## config.mk

```make
export PLATFORM = ihp-sg13g2
export DESIGN_NAME = vga_timing_gen
export DESIGN_NICKNAME = d
export VERILOG_FILES = /design/src/rtl/vga_timing_gen.sv
export SDC_FILE = /design/constraint.sdc
export NUM_CORES = 1
export LEC_CHECK = 0
export BUFFER_PORTS_ARGS = -buffer_cell sg13g2_buf_4
export CAP_MARGIN = 20
export CORE_MARGIN = 22
export CORE_UTILIZATION = 56
export DETAILED_ROUTE_END_ITERATION = 10
export PLACE_DENSITY_LB_ADDON = 0.25
export SETUP_SLACK_MARGIN = 0.15
export SLEW_MARGIN = 0
export SYNTH_ARGS = -nofsm -noshare
export SYNTH_HDL_FRONTEND = slang
export SYNTH_SLANG_ARGS = --single-unit
```

## constraint.sdc

```tcl
create_clock -name clk_i -period 2.45 [get_ports clk_i]
set_input_delay 0.3675 -clock clk_i [delete_from_list [all_inputs] [get_ports clk_i]]
set_output_delay 0.3675 -clock clk_i [all_outputs]
set_load 0.05 [all_outputs]
```

## src/rtl/vga_timing_gen.sv

```systemverilog
// Parametrised VGA raster timing generator with an internal pixel-clock enable,
// one-pixel-ahead coordinates and a registered RGB332 -> RGB888 output stage.
module vga_timing_gen #(
    parameter int unsigned CLK_DIV  = 2,
    parameter int unsigned H_ACTIVE = 640,
    parameter int unsigned H_FP     = 16,
    parameter int unsigned H_SYNC   = 96,
    parameter int unsigned H_BP     = 48,
    parameter int unsigned V_ACTIVE = 480,
    parameter int unsigned V_FP     = 10,
    parameter int unsigned V_SYNC   = 2,
    parameter int unsigned V_BP     = 33,
    parameter bit          HS_POL   = 1'b0,
    parameter bit          VS_POL   = 1'b0,
    localparam int unsigned H_TOTAL = H_ACTIVE + H_FP + H_SYNC + H_BP,
    localparam int unsigned V_TOTAL = V_ACTIVE + V_FP + V_SYNC + V_BP,
    localparam int          XW      = $clog2(H_TOTAL),
    localparam int          YW      = $clog2(V_TOTAL)
) (
    input  logic          clk_i,
    input  logic          rst_ni,
    input  logic          en_i,
    input  logic [7:0]    color_i,
    output logic          pix_ce_o,
    output logic [XW-1:0] x_o,
    output logic [YW-1:0] y_o,
    output logic          frame_start_o,
    output logic          line_start_o,
    output logic          hsync_o,
    output logic          vsync_o,
    output logic          blank_n_o,
    output logic [7:0]    r_o,
    output logic [7:0]    g_o,
    output logic [7:0]    b_o
);

    localparam int DW = (CLK_DIV > 1) ? $clog2(CLK_DIV) : 1;

    localparam logic [DW-1:0] DIV_LAST = DW'(CLK_DIV - 1);
    localparam logic [XW-1:0] X_LAST   = XW'(H_TOTAL - 1);
    localparam logic [YW-1:0] Y_LAST   = YW'(V_TOTAL - 1);

    localparam int unsigned HS_START = H_ACTIVE + H_FP;
    localparam int unsigned HS_END   = HS_START + H_SYNC;
    localparam int unsigned VS_START = V_ACTIVE + V_FP;
    localparam int unsigned VS_END   = VS_START + V_SYNC;

    logic [DW-1:0] dcnt_q, dcnt_d;
    logic          pix_ce_q, pix_ce_d;
    logic [XW-1:0] x_q, x_d;
    logic [YW-1:0] y_q, y_d;
    logic          hsync_q, hsync_d;
    logic          vsync_q, vsync_d;
    logic          blank_n_q, blank_n_d;
    logic [7:0]    r_q, r_d;
    logic [7:0]    g_q, g_d;
    logic [7:0]    b_q, b_d;

    logic [31:0]   x_ext, y_ext;
    logic          vis, hs, vs;

    // Stage-0 decode; widened so window ends equal to the total never overflow.
    always_comb begin
        x_ext = 32'(x_q);
        y_ext = 32'(y_q);
        vis   = (x_ext < H_ACTIVE) && (y_ext < V_ACTIVE);
        hs    = (x_ext >= HS_START) && (x_ext < HS_END);
        vs    = (y_ext >= VS_START) && (y_ext < VS_END);
    end

    always_comb begin
        // NOTE: every _d gets a hold default first so no path can infer a latch.
        dcnt_d    = dcnt_q;
        pix_ce_d  = 1'b0;
        x_d       = x_q;
        y_d       = y_q;
        hsync_d   = hsync_q;
        vsync_d   = vsync_q;
        blank_n_d = blank_n_q;
        r_d       = r_q;
        g_d       = g_q;
        b_d       = b_q;

        if (!en_i) begin
            dcnt_d    = '0;
            x_d       = '0;
            y_d       = '0;
            hsync_d   = ~HS_POL;
            vsync_d   = ~VS_POL;
            blank_n_d = 1'b0;
            r_d       = '0;
            g_d       = '0;
            b_d       = '0;
        end else begin
            // Registered enable: first pulse lands CLK_DIV clocks after en_i rises.
            dcnt_d   = (dcnt_q == DIV_LAST) ? '0 : dcnt_q + 1'b1;
            pix_ce_d = (dcnt_q == DIV_LAST);

            if (pix_ce_q) begin
                if (x_q == X_LAST) begin
                    x_d = '0;
                    y_d = (y_q == Y_LAST) ? '0 : y_q + 1'b1;
                end else begin
                    x_d = x_q + 1'b1;
                end

                hsync_d   = hs ? HS_POL : ~HS_POL;
                vsync_d   = vs ? VS_POL : ~VS_POL;
                blank_n_d = vis;
                r_d       = vis ? {color_i[7:5], color_i[7:5], color_i[7:6]} : 8'h00;
                g_d       = vis ? {color_i[4:2], color_i[4:2], color_i[4:3]} : 8'h00;
                b_d       = vis ? {4{color_i[1:0]}} : 8'h00;
            end
        end
    end

    // NOTE: state flops use non-blocking assignments so all update together.
    always_ff @(posedge clk_i or negedge rst_ni) begin
        if (!rst_ni) begin
            dcnt_q    <= '0;
            pix_ce_q  <= 1'b0;
            x_q       <= '0;
            y_q       <= '0;
            hsync_q   <= ~HS_POL;
            vsync_q   <= ~VS_POL;
            blank_n_q <= 1'b0;
            r_q       <= '0;
            g_q       <= '0;
            b_q       <= '0;
        end else begin
            dcnt_q    <= dcnt_d;
            pix_ce_q  <= pix_ce_d;
            x_q       <= x_d;
            y_q       <= y_d;
            hsync_q   <= hsync_d;
            vsync_q   <= vsync_d;
            blank_n_q <= blank_n_d;
            r_q       <= r_d;
            g_q       <= g_d;
            b_q       <= b_d;
        end
    end

    assign pix_ce_o      = pix_ce_q;
    assign x_o           = x_q;
    assign y_o           = y_q;
    assign frame_start_o = pix_ce_q && (x_q == '0) && (y_q == '0);
    assign line_start_o  = pix_ce_q && (x_q == '0);
    assign hsync_o       = hsync_q;
    assign vsync_o       = vsync_q;
    assign blank_n_o     = blank_n_q;
    assign r_o           = r_q;
    assign g_o           = g_q;
    assign b_o           = b_q;

endmodule

```

[Word-level counts from Yosys, hierarchy flattened]
Cells that the tools add are included.
Cells by class
  equal/unequal tests: 4
  reduce and logical (&&, ||, !) cells: 8
  magnitude comparators: 6
  muxes and demuxes: 27
  add/subtract/negate cells: 3
Operators with widths (number)
  8-bit two-way mux: 9
  10-bit two-way mux: 7
  10-bit by 1-bit adder with 10-bit output (second input constant): 2
  10-bit == test (second input constant): 2
  10-bit logical NOT: 2
  10-bit less-than comparator (second input constant): 2
  10-bit by 9-bit less-than comparator with 1-bit output (second input constant): 2
  1-bit two-way mux: 11
  10-bit >= comparator (second input constant): 1
  10-bit by 9-bit >= comparator with 1-bit output (second input constant): 1
  1-bit logical AND: 5
  2-bit by 1-bit != test with 1-bit output (second input constant): 2
  2-bit AND reduction: 1
  1-bit adder (second input constant): 1
Word-level totals
  bits in registers: 49

[Longest topological paths before layout]
Gate-level depths: netlist of run 1.
  depth in word-level cells: 5
  depth in mapped cells: 6
  depth with buffers taken out: 5

[Least setup slack after synthesis of run 1]
No wires, ideal clock.
  kind: register -> output
  start point: register x_q[0], in the netlist x_o[0]
  end point: output port frame_start_o
  buffers on the path: 0
  setup slack: 0.414 ns
  arrival: 1.668 ns
  stages on the path, launching flop included: 5
  cells stage by stage: dfrbpq_1 > nor4_1 > nand2_1 > nor4_1 > and2_1
On the way
  word-level cells in the longest chain between the ends: 3
Ends and longest elaborated chain
  start, declared: RTL line 50  | logic [XW-1:0] x_q, x_d;
  start signal, assigned: RTL line 122  | x_q <= '0;
  start signal, assigned: RTL line 133  | x_q <= x_d;
  10-bit logical NOT
  1-bit logical AND
  named net line_start_o: RTL line 28  | output logic line_start_o,
  1-bit logical AND: RTL line 147  | assign frame_start_o = pix_ce_q && (x_q == '0) && (y_q == '0);
  end, declared: RTL line 27  | output logic frame_start_o,
The timed path passes the listed nets, and every way through them passes these cells.

[Worst setup path after layout of run 1]
  start point: register x_q[0], in the netlist x_o[0]
  end point: output port frame_start_o
On the way
  word-level cells in the longest chain between the ends: 3
Ends and longest elaborated chain (RTL line)
  10-bit logical NOT: 147
  1-bit logical AND (2 in series): 147
Every way passes these cells.

==> results of run 1 <==
## final cells by class
type	instances	area share, %
inverters	14	1.87
flip-flops and latches	33	39.7
clock inverters	7	0.935
multi-input cells	119	31.2
repair buffers	70	23.1
clock buffers	9	3.20
## critical path, delay by kind of cell, from the launching register on
family	cells	cell delay [ns]
flip-flops	1	0.25
buffers and inverters	1	0.13
AND/OR/NAND/NOR	4	0.63
## final timing paths
check,to,slack (ns),depth (start not counted)
max,frame_start_o,0.86,5
min,dcnt_q,0.26,1
max reg2reg,y_o[7],1.25,5
min reg2reg,dcnt_q,0.26,1
max in group asynchronous,b_o[6],1.55,3
min in group asynchronous,x_o[5],0.36,1
## layer usage
metal | wire [um] | track usage [%]
Metal2 | 3990 | 19.4
Metal5 | 0 | 0
Metal3 | 2760 | 9.89
Metal4 | 225 | 0
## layout by cell type (no fill, tap or decap), drive strengths merged, types with 4 or more instances in the layout
master	count
and3	5
buf	79
a21o	6
a22oi	9
nor3	6
xnor2	4
nand2	10
nor2	17
and2	9
dfrbpq	33
o21ai	7
nand3	6
xor2	7
nand4	7
inv	21
nor4	8
a21oi	6
## sequential cells by signal, indices dropped and copies added (netlist names)
signal,cells
y_o,10
r_o,3
g_o,3
dcnt_q,1
blank_n_o,1
vsync_o,1
b_o,2
pix_ce_o,1
hsync_o,1
x_o,10
## logic make-up after synthesis
kind of cell              Yosys count  synth area share, %
AOI/OAI and AO/OA                  28                 9.51
xor gates and xnor gates           11                 5.08
DFF                                33                 51.4
and+or+nand+nor                    78                 24.7
buffers and inverters              36                 8.19
muxes                               2                 1.15
## power by group through the flow
stage               sequential (mW)  combinational [mW]  clock, mW
global route                  0.759               0.127      0.307
finish                        0.758               0.121      0.278
CTS                           0.758               0.122      0.285
floorplan                     0.784              0.0480          0
global placement              0.765               0.119          0
detailed placement            0.767               0.122          0
## stage by stage
step / hold WS [ns] / std cells / area (um^2) / worst slack (ns) / power [mW]
floorplan: 0.225 / 188 / 3150 / 0.414 / 0.832
global placement: 0.234 / 236 / 3910 / 1.17 / 0.885
detailed placement: 0.238 / 236 / 3910 / 1.13 / 0.888
CTS: 0.276 / 252 / 4080 / 0.874 / 1.17
global route: 0.281 / 252 / 4080 / 0.775 / 1.19
finish: 0.264 / 252 / 4080 / 0.859 / 1.16
==> out/metrics.yaml, run 1 <==
synth-seq-cells: 33
ys_types: 32
cts_max_level: 3
hp-class: "register to register"
cts_tree: "done"
power_switching_uw: 225
startpoint: "x_o[0]"
syn_nets: 199
synthTopCellsByArea: "dfrbpq_1 51%, buf_1 4.2%, nor2_1 3.7%"
rows: 19
intPower_uw: 932
setup_viol: 0
drv_fanout: 0
wire_per_inst_um: 27.7
antenna_found_initial: 0
area_delta_synth_final_pct: 29.6
ant_nets: 0
path_class: "register to output pin"
synth_flop_cell: "dfrbpq_1"
ctsHoldBuffers: 0
synthesis.area_um2: 3150
power_frac_seq_pct: 65.5
cts_inserted_buffers: 9
fp.dieArea_um2: 14200
grt_pass1_vias: 1520
hold_violations: 0
track_usage_pct: 7.02
pwr-share-comb_pct: 10.4
cts_buffer_depth: 2
cts_sinks: 33
synth.yosys.seq_area_share_pct: 51.4
place_hpwl_mm: 5.54
postSynthAreaPerCell_um2: 16.7
drcViolationCount: 0
drv_cap: 0
fin_crit_ns: 1.59
core_um2: 5340
period_share_pct: 64.9
clk_pin_slew_ns: 0.04
clkPwrFrac_pct: 24.0
num_vias: 1528
synthCells: 188
cp_data_required_time_ns: 2.08
tns_ns: 0
rsz0062_at_grt: "false"
dieHeight_um: 119
gp_congestion: 0.524
cp.arrival_ns: 1.22
r2r_start: "x_o[0]"
wirelength_mm: 6.98
cp_max_fo: 8
vdd_drop_max_uv: 1320
tap-cell-count: 0
regArea_um2: 1620
postCtsSetupBuffers: 0
drtPass1Iterations: 4
postCtsResizedCells: 0
grt_pass1_wl_mm: 10.6
min_from: "dcnt_q"
skew_ns: 0.00821
synth_top_area_share_pct: 51.4
synth_commonest_cells: "33 x dfrbpq_1, 18 x buf_1, 16 x nor2_1, 14 x inv_1, 10 x nand2_1"
slew_headroom_pct: 89.6
cp_common_cell: "nor4_1"
insertion_delay_ns: 0.22
startpoint_type: "register"
grt_max_degree: 9
slew_viol_final: 0
switching_share_pct: 19.4
tightest_slew_ns: 0.260
fmax_mhz: 629
critPathMaxStageDelay_ns: 0.25
layout-drive-gt1-share_pct: 31.0
cts-root-buf: "buf_4"
drtIter0Drc: 75
cp_cell_sequence: "nor4_1 -> nand2_1 -> nor4_1 -> and2_1 -> buf_4"
die_w_um: 119
yosysMostFrequentCell: "dfrbpq_1"
yosys_warnings: 1
num_antenna_cells: 0
yosysTopAreaCell: "dfrbpq_1"
p_per_area_nw_per_um2: 284
leakage_nw: 107
critical_path.slowest_cell: "dfrbpq_1"
final_nets: 258
vias_per_cell: 6.06
cp-end-kind: "output pin"
portBuffers: 60
start_util_pct: 58.9
utilization_pct: 76.3
multiInputGateArea_um2: 1270
ios: 61
num-fill-cells: 243
status: "complete, no violations"
grt-ovfl-total: 0
(Power assumes the default switching activity.)
==> run 2, diff against run 1 <==
ABC_AREA = 1   (was not set)
CORE_UTILIZATION = 47   (was 56)
clock period = 1.3 ns   (was 2.45 ns; I/O delays follow)
==> out/metrics.yaml, run 2 <==
startpoint_type: "register"  # unchanged
regArea_um2: 1640  # was 1620 um^2
grt-ovfl-total: 0  # unchanged
dieHeight_um: 127  # was 119 um
yosys_warnings: 1  # unchanged
skew_ns: 0.00421  # was 0.00821 ns
synth_top_area_share_pct: 49.9  # was 51.4%
wirelength_mm: 7.29  # was 6.98 mm
drtIter0Drc: 51  # was 75
postSynthAreaPerCell_um2: 14.0  # was 16.7 um^2
synth.yosys.seq_area_share_pct: 49.9  # was 51.4%
cp_data_required_time_ns: 1.11  # was 2.08 ns
slew_headroom_pct: 90.5  # was 89.6%
gp_congestion: 0.532  # was 0.524
place_ws_ns: 0.212  # was 1.13 ns
setup_ws_ns: 0.0789  # was 0.859 ns
wl_metal3_mm: 3.48  # was 2.76 mm
cp_cell_sequence: "nor2_2 -> nand3_1 -> nor4_2 -> nor2b_2 -> buf_8"  # was nor4_1 -> nand2_1 -> nor4_1 -> and2_1 -> buf_4
antenna_found_initial: 0  # unchanged
grt_pass1_wl_mm: 11.1  # was 10.6 mm
insertion_delay_ns: 0.22  # about the same
num_antenna_cells: 0  # unchanged
ys_types: 22  # was 32
synthTopCellsByArea: "dfrbpq_1 50%, nand2_1 9.2%, inv_1 5.5%"  # was dfrbpq_1 51%, buf_1 4.2%, nor2_1 3.7%
cts-root-buf: "buf_4"  # unchanged
cp-end-kind: "output pin"  # unchanged
final_nets: 321  # was 258
layout_commonest_cell: "buf_4"  # unchanged
synthesis.area_um2: 3240  # was 3150 um^2
cp_max_fo: 2  # was 8
metal4_length_um: 136  # was 225 um
holdWs_ns: 0.135  # was 0.264 ns
die_w_um: 127  # was 119 um
grt_max_degree: 9  # unchanged
instances_no_fill: 315  # was 252
start_util_pct: 49.4  # was 58.9%
dp.cells: 282  # was 236
synth_commonest_cells: "41 x nand2_1, 33 x dfrbpq_1, 33 x inv_1, 22 x nor2_1, 19 x o21ai_1"  # was 33 x dfrbpq_1, 18 x buf_1, 16 x nor2_1, 14 x inv_1, 10 x nand2_1
layout_common_cells: "68 x buf_4, 38 x nand2_1, 36 x inv_1"  # was 69 x buf_4, 33 x dfrbpq_1, 21 x inv_1
path_class: "register to output pin"  # unchanged
synth_flop_cell: "dfrbpq_1"  # unchanged
tap-cell-count: 0  # unchanged
p_per_area_nw_per_um2: 543  # was 284 nW/um^2
synthCells: 231  # was 188
drcViolationCount: 0  # unchanged
drtPass1Iterations: 4  # unchanged
track_usage_pct: 6.36  # was 7.02%
yosysMostFrequentCell: "nand2_1"  # was dfrbpq_1
slew_viol_final: 0  # unchanged
metal2Wirelength_mm: 3.68  # was 3.99 mm
cts_inserted_buffers: 9  # unchanged
setup_viol: 0  # unchanged
hp-class: "input pin to register"  # was register to register
num-fill-cells: 338  # was 243
period_share_pct: 93.9
status: "complete, no violations"  # unchanged
vdd_drop_max_uv: 3800  # was 1320 uV
ios: 61  # unchanged
layout-drive-gt1-share_pct: 36.5  # was 31.0%
tightest_slew_ns: 0.239  # was 0.260 ns
place_hpwl_mm: 5.68  # was 5.54 mm
wire_per_inst_um: 23.2  # was 27.7 um
rsz0062_at_grt: "true"  # was false
rows: 21  # was 19
tns_ns: 0  # unchanged
synth-seq-cells: 33  # unchanged
cts_sinks: 33  # unchanged
core_um2: 6550  # was 5340 um^2
ant_nets: 0  # unchanged
portBuffers: 60  # unchanged
worst-path-buf-inv: 1  # unchanged
clk_pin_slew_ns: 0.04  # about the same
multiInputGateArea_um2: 1320  # was 1270 um^2
leakage_nw: 164  # was 107 nW
cts_tree: "done"  # unchanged
grt_pass1_vias: 1697  # was 1,520
critical_path.slowest_cell: "dfrbpq_2"  # was dfrbpq_1
hold_violations: 0  # unchanged
num_vias: 1688  # was 1,528
vias_per_cell: 5.36  # was 6.06
cts_buffer_depth: 2  # unchanged
ctsHoldBuffers: 0  # unchanged
fp.dieArea_um2: 16100  # was 14,200 um^2
cts_max_level: 3  # unchanged
drv_fanout: 0  # unchanged
area_delta_synth_final_pct: 36.7  # was 29.6%
path_delay_family: "simple AND/OR/NAND/NOR gates"  # unchanged
drv_cap: 0  # unchanged
critPathMaxStageDelay_ns: 0.19  # was 0.25 ns
syn_nets: 242  # was 199
cp.arrival_ns: 1.03  # was 1.22 ns
fin_crit_ns: 1.22
r2r_slack_ns: 0.25  # was 1.25 ns
fmax_mhz: 819
yosysTopAreaCell: "dfrbpq_1"  # unchanged
[run 2: cell count changes in the layout (fill, tap and decap cells not counted), moves of 6 or more]
cell / change
nand2_1: +28
inv_1: +15
dfrbpq_1: -12
dfrbpq_2: +12
o21ai_1: +12
nand2_2: +11
buf_1: +10
a22oi_1: -9
and2_1: -9
xor2_1: -7
buf_2: +6
inv_2: +6
[run 2: power breakdown]
part           switching, mW  internal (mW)
clock network          0.243          0.269
registers             0.0383           1.43
logic                  0.266          0.155
total                  0.547           1.86
[run 2: path summary, 6_finish.rpt]
check / startpoint / endpoint / depth (start not counted)
hold / removal: en_i / pix_ce_o / 3
max in group asynchronous: rst_ni / y_o[3] / 2
min in group asynchronous: rst_ni / vsync_o / 1
hold reg to reg: dcnt_q / dcnt_q / 1
setup reg to reg: x_o[8] / y_o[3] / 8
setup / recovery: x_o[6] / frame_start_o / 5
[run 2: per-stage QoR]
step | utilization [%] | instance area [um^2] | total power [mW]
floorplan | - | 3280 | 1.73
global placement | 62.1 | 4070 | 1.89
detailed placement | 62.1 | 4070 | 1.89
CTS | 65.7 | 4310 | 2.41
global route | 67.6 | 4430 | 2.49
finish | 67.6 | 4430 | 2.41
[run 2: metal layers]
| metal | track usage (%) | vias up | part of all wire (%) |
|---|---|---|---|
| Metal5 | 0 | - | 0 |
| Metal4 | 0 | 0 | 1.9 |
| Metal3 | 10.3 | 22 | 48 |
| Metal2 | 15.8 | 763 | 50 |
| Metal1 | - | 903 | - |
[run 2: timing repair]
| action | CTS | global route |
|---|---|---|
| endpoints found under the setup margin | 2 | 20 |
| gates resized for setup | 7 | 10 |
| pin swaps | 4 | 2 |
| setup buffers | 5 | 12 |
| cloned | 0 | 0 |
[run 2: layout make-up]
cell class	instances	share of cell area (%)
Clock buffer	9	2.95
Clock inverter	7	0.860
Inverter	35	4.55
Multi-Input combinational cell	144	29.7
Sequential cell	33	37.0
Timing Repair Buffer	87	24.9
[run 2: cells by family (layout without fill, tap and decap cells)]
family | Yosys count | in the layout | synth area share [%]
AO/OA/AOI/OAI | 29 | 29 | 8.29
buffers and inverters | 54 | 138 | 10.7
AND/OR/NAND/NOR | 112 | 112 | 29.8
XOR/XNOR | 3 | 3 | 1.34
flip-flops | 33 | 33 | 49.9
[run 2: worst min-delay path, delay by kind of cell]
family	cells	cell delay, ns
buffers and inverters	2	0.09
AND/OR/NAND/NOR	1	0.03
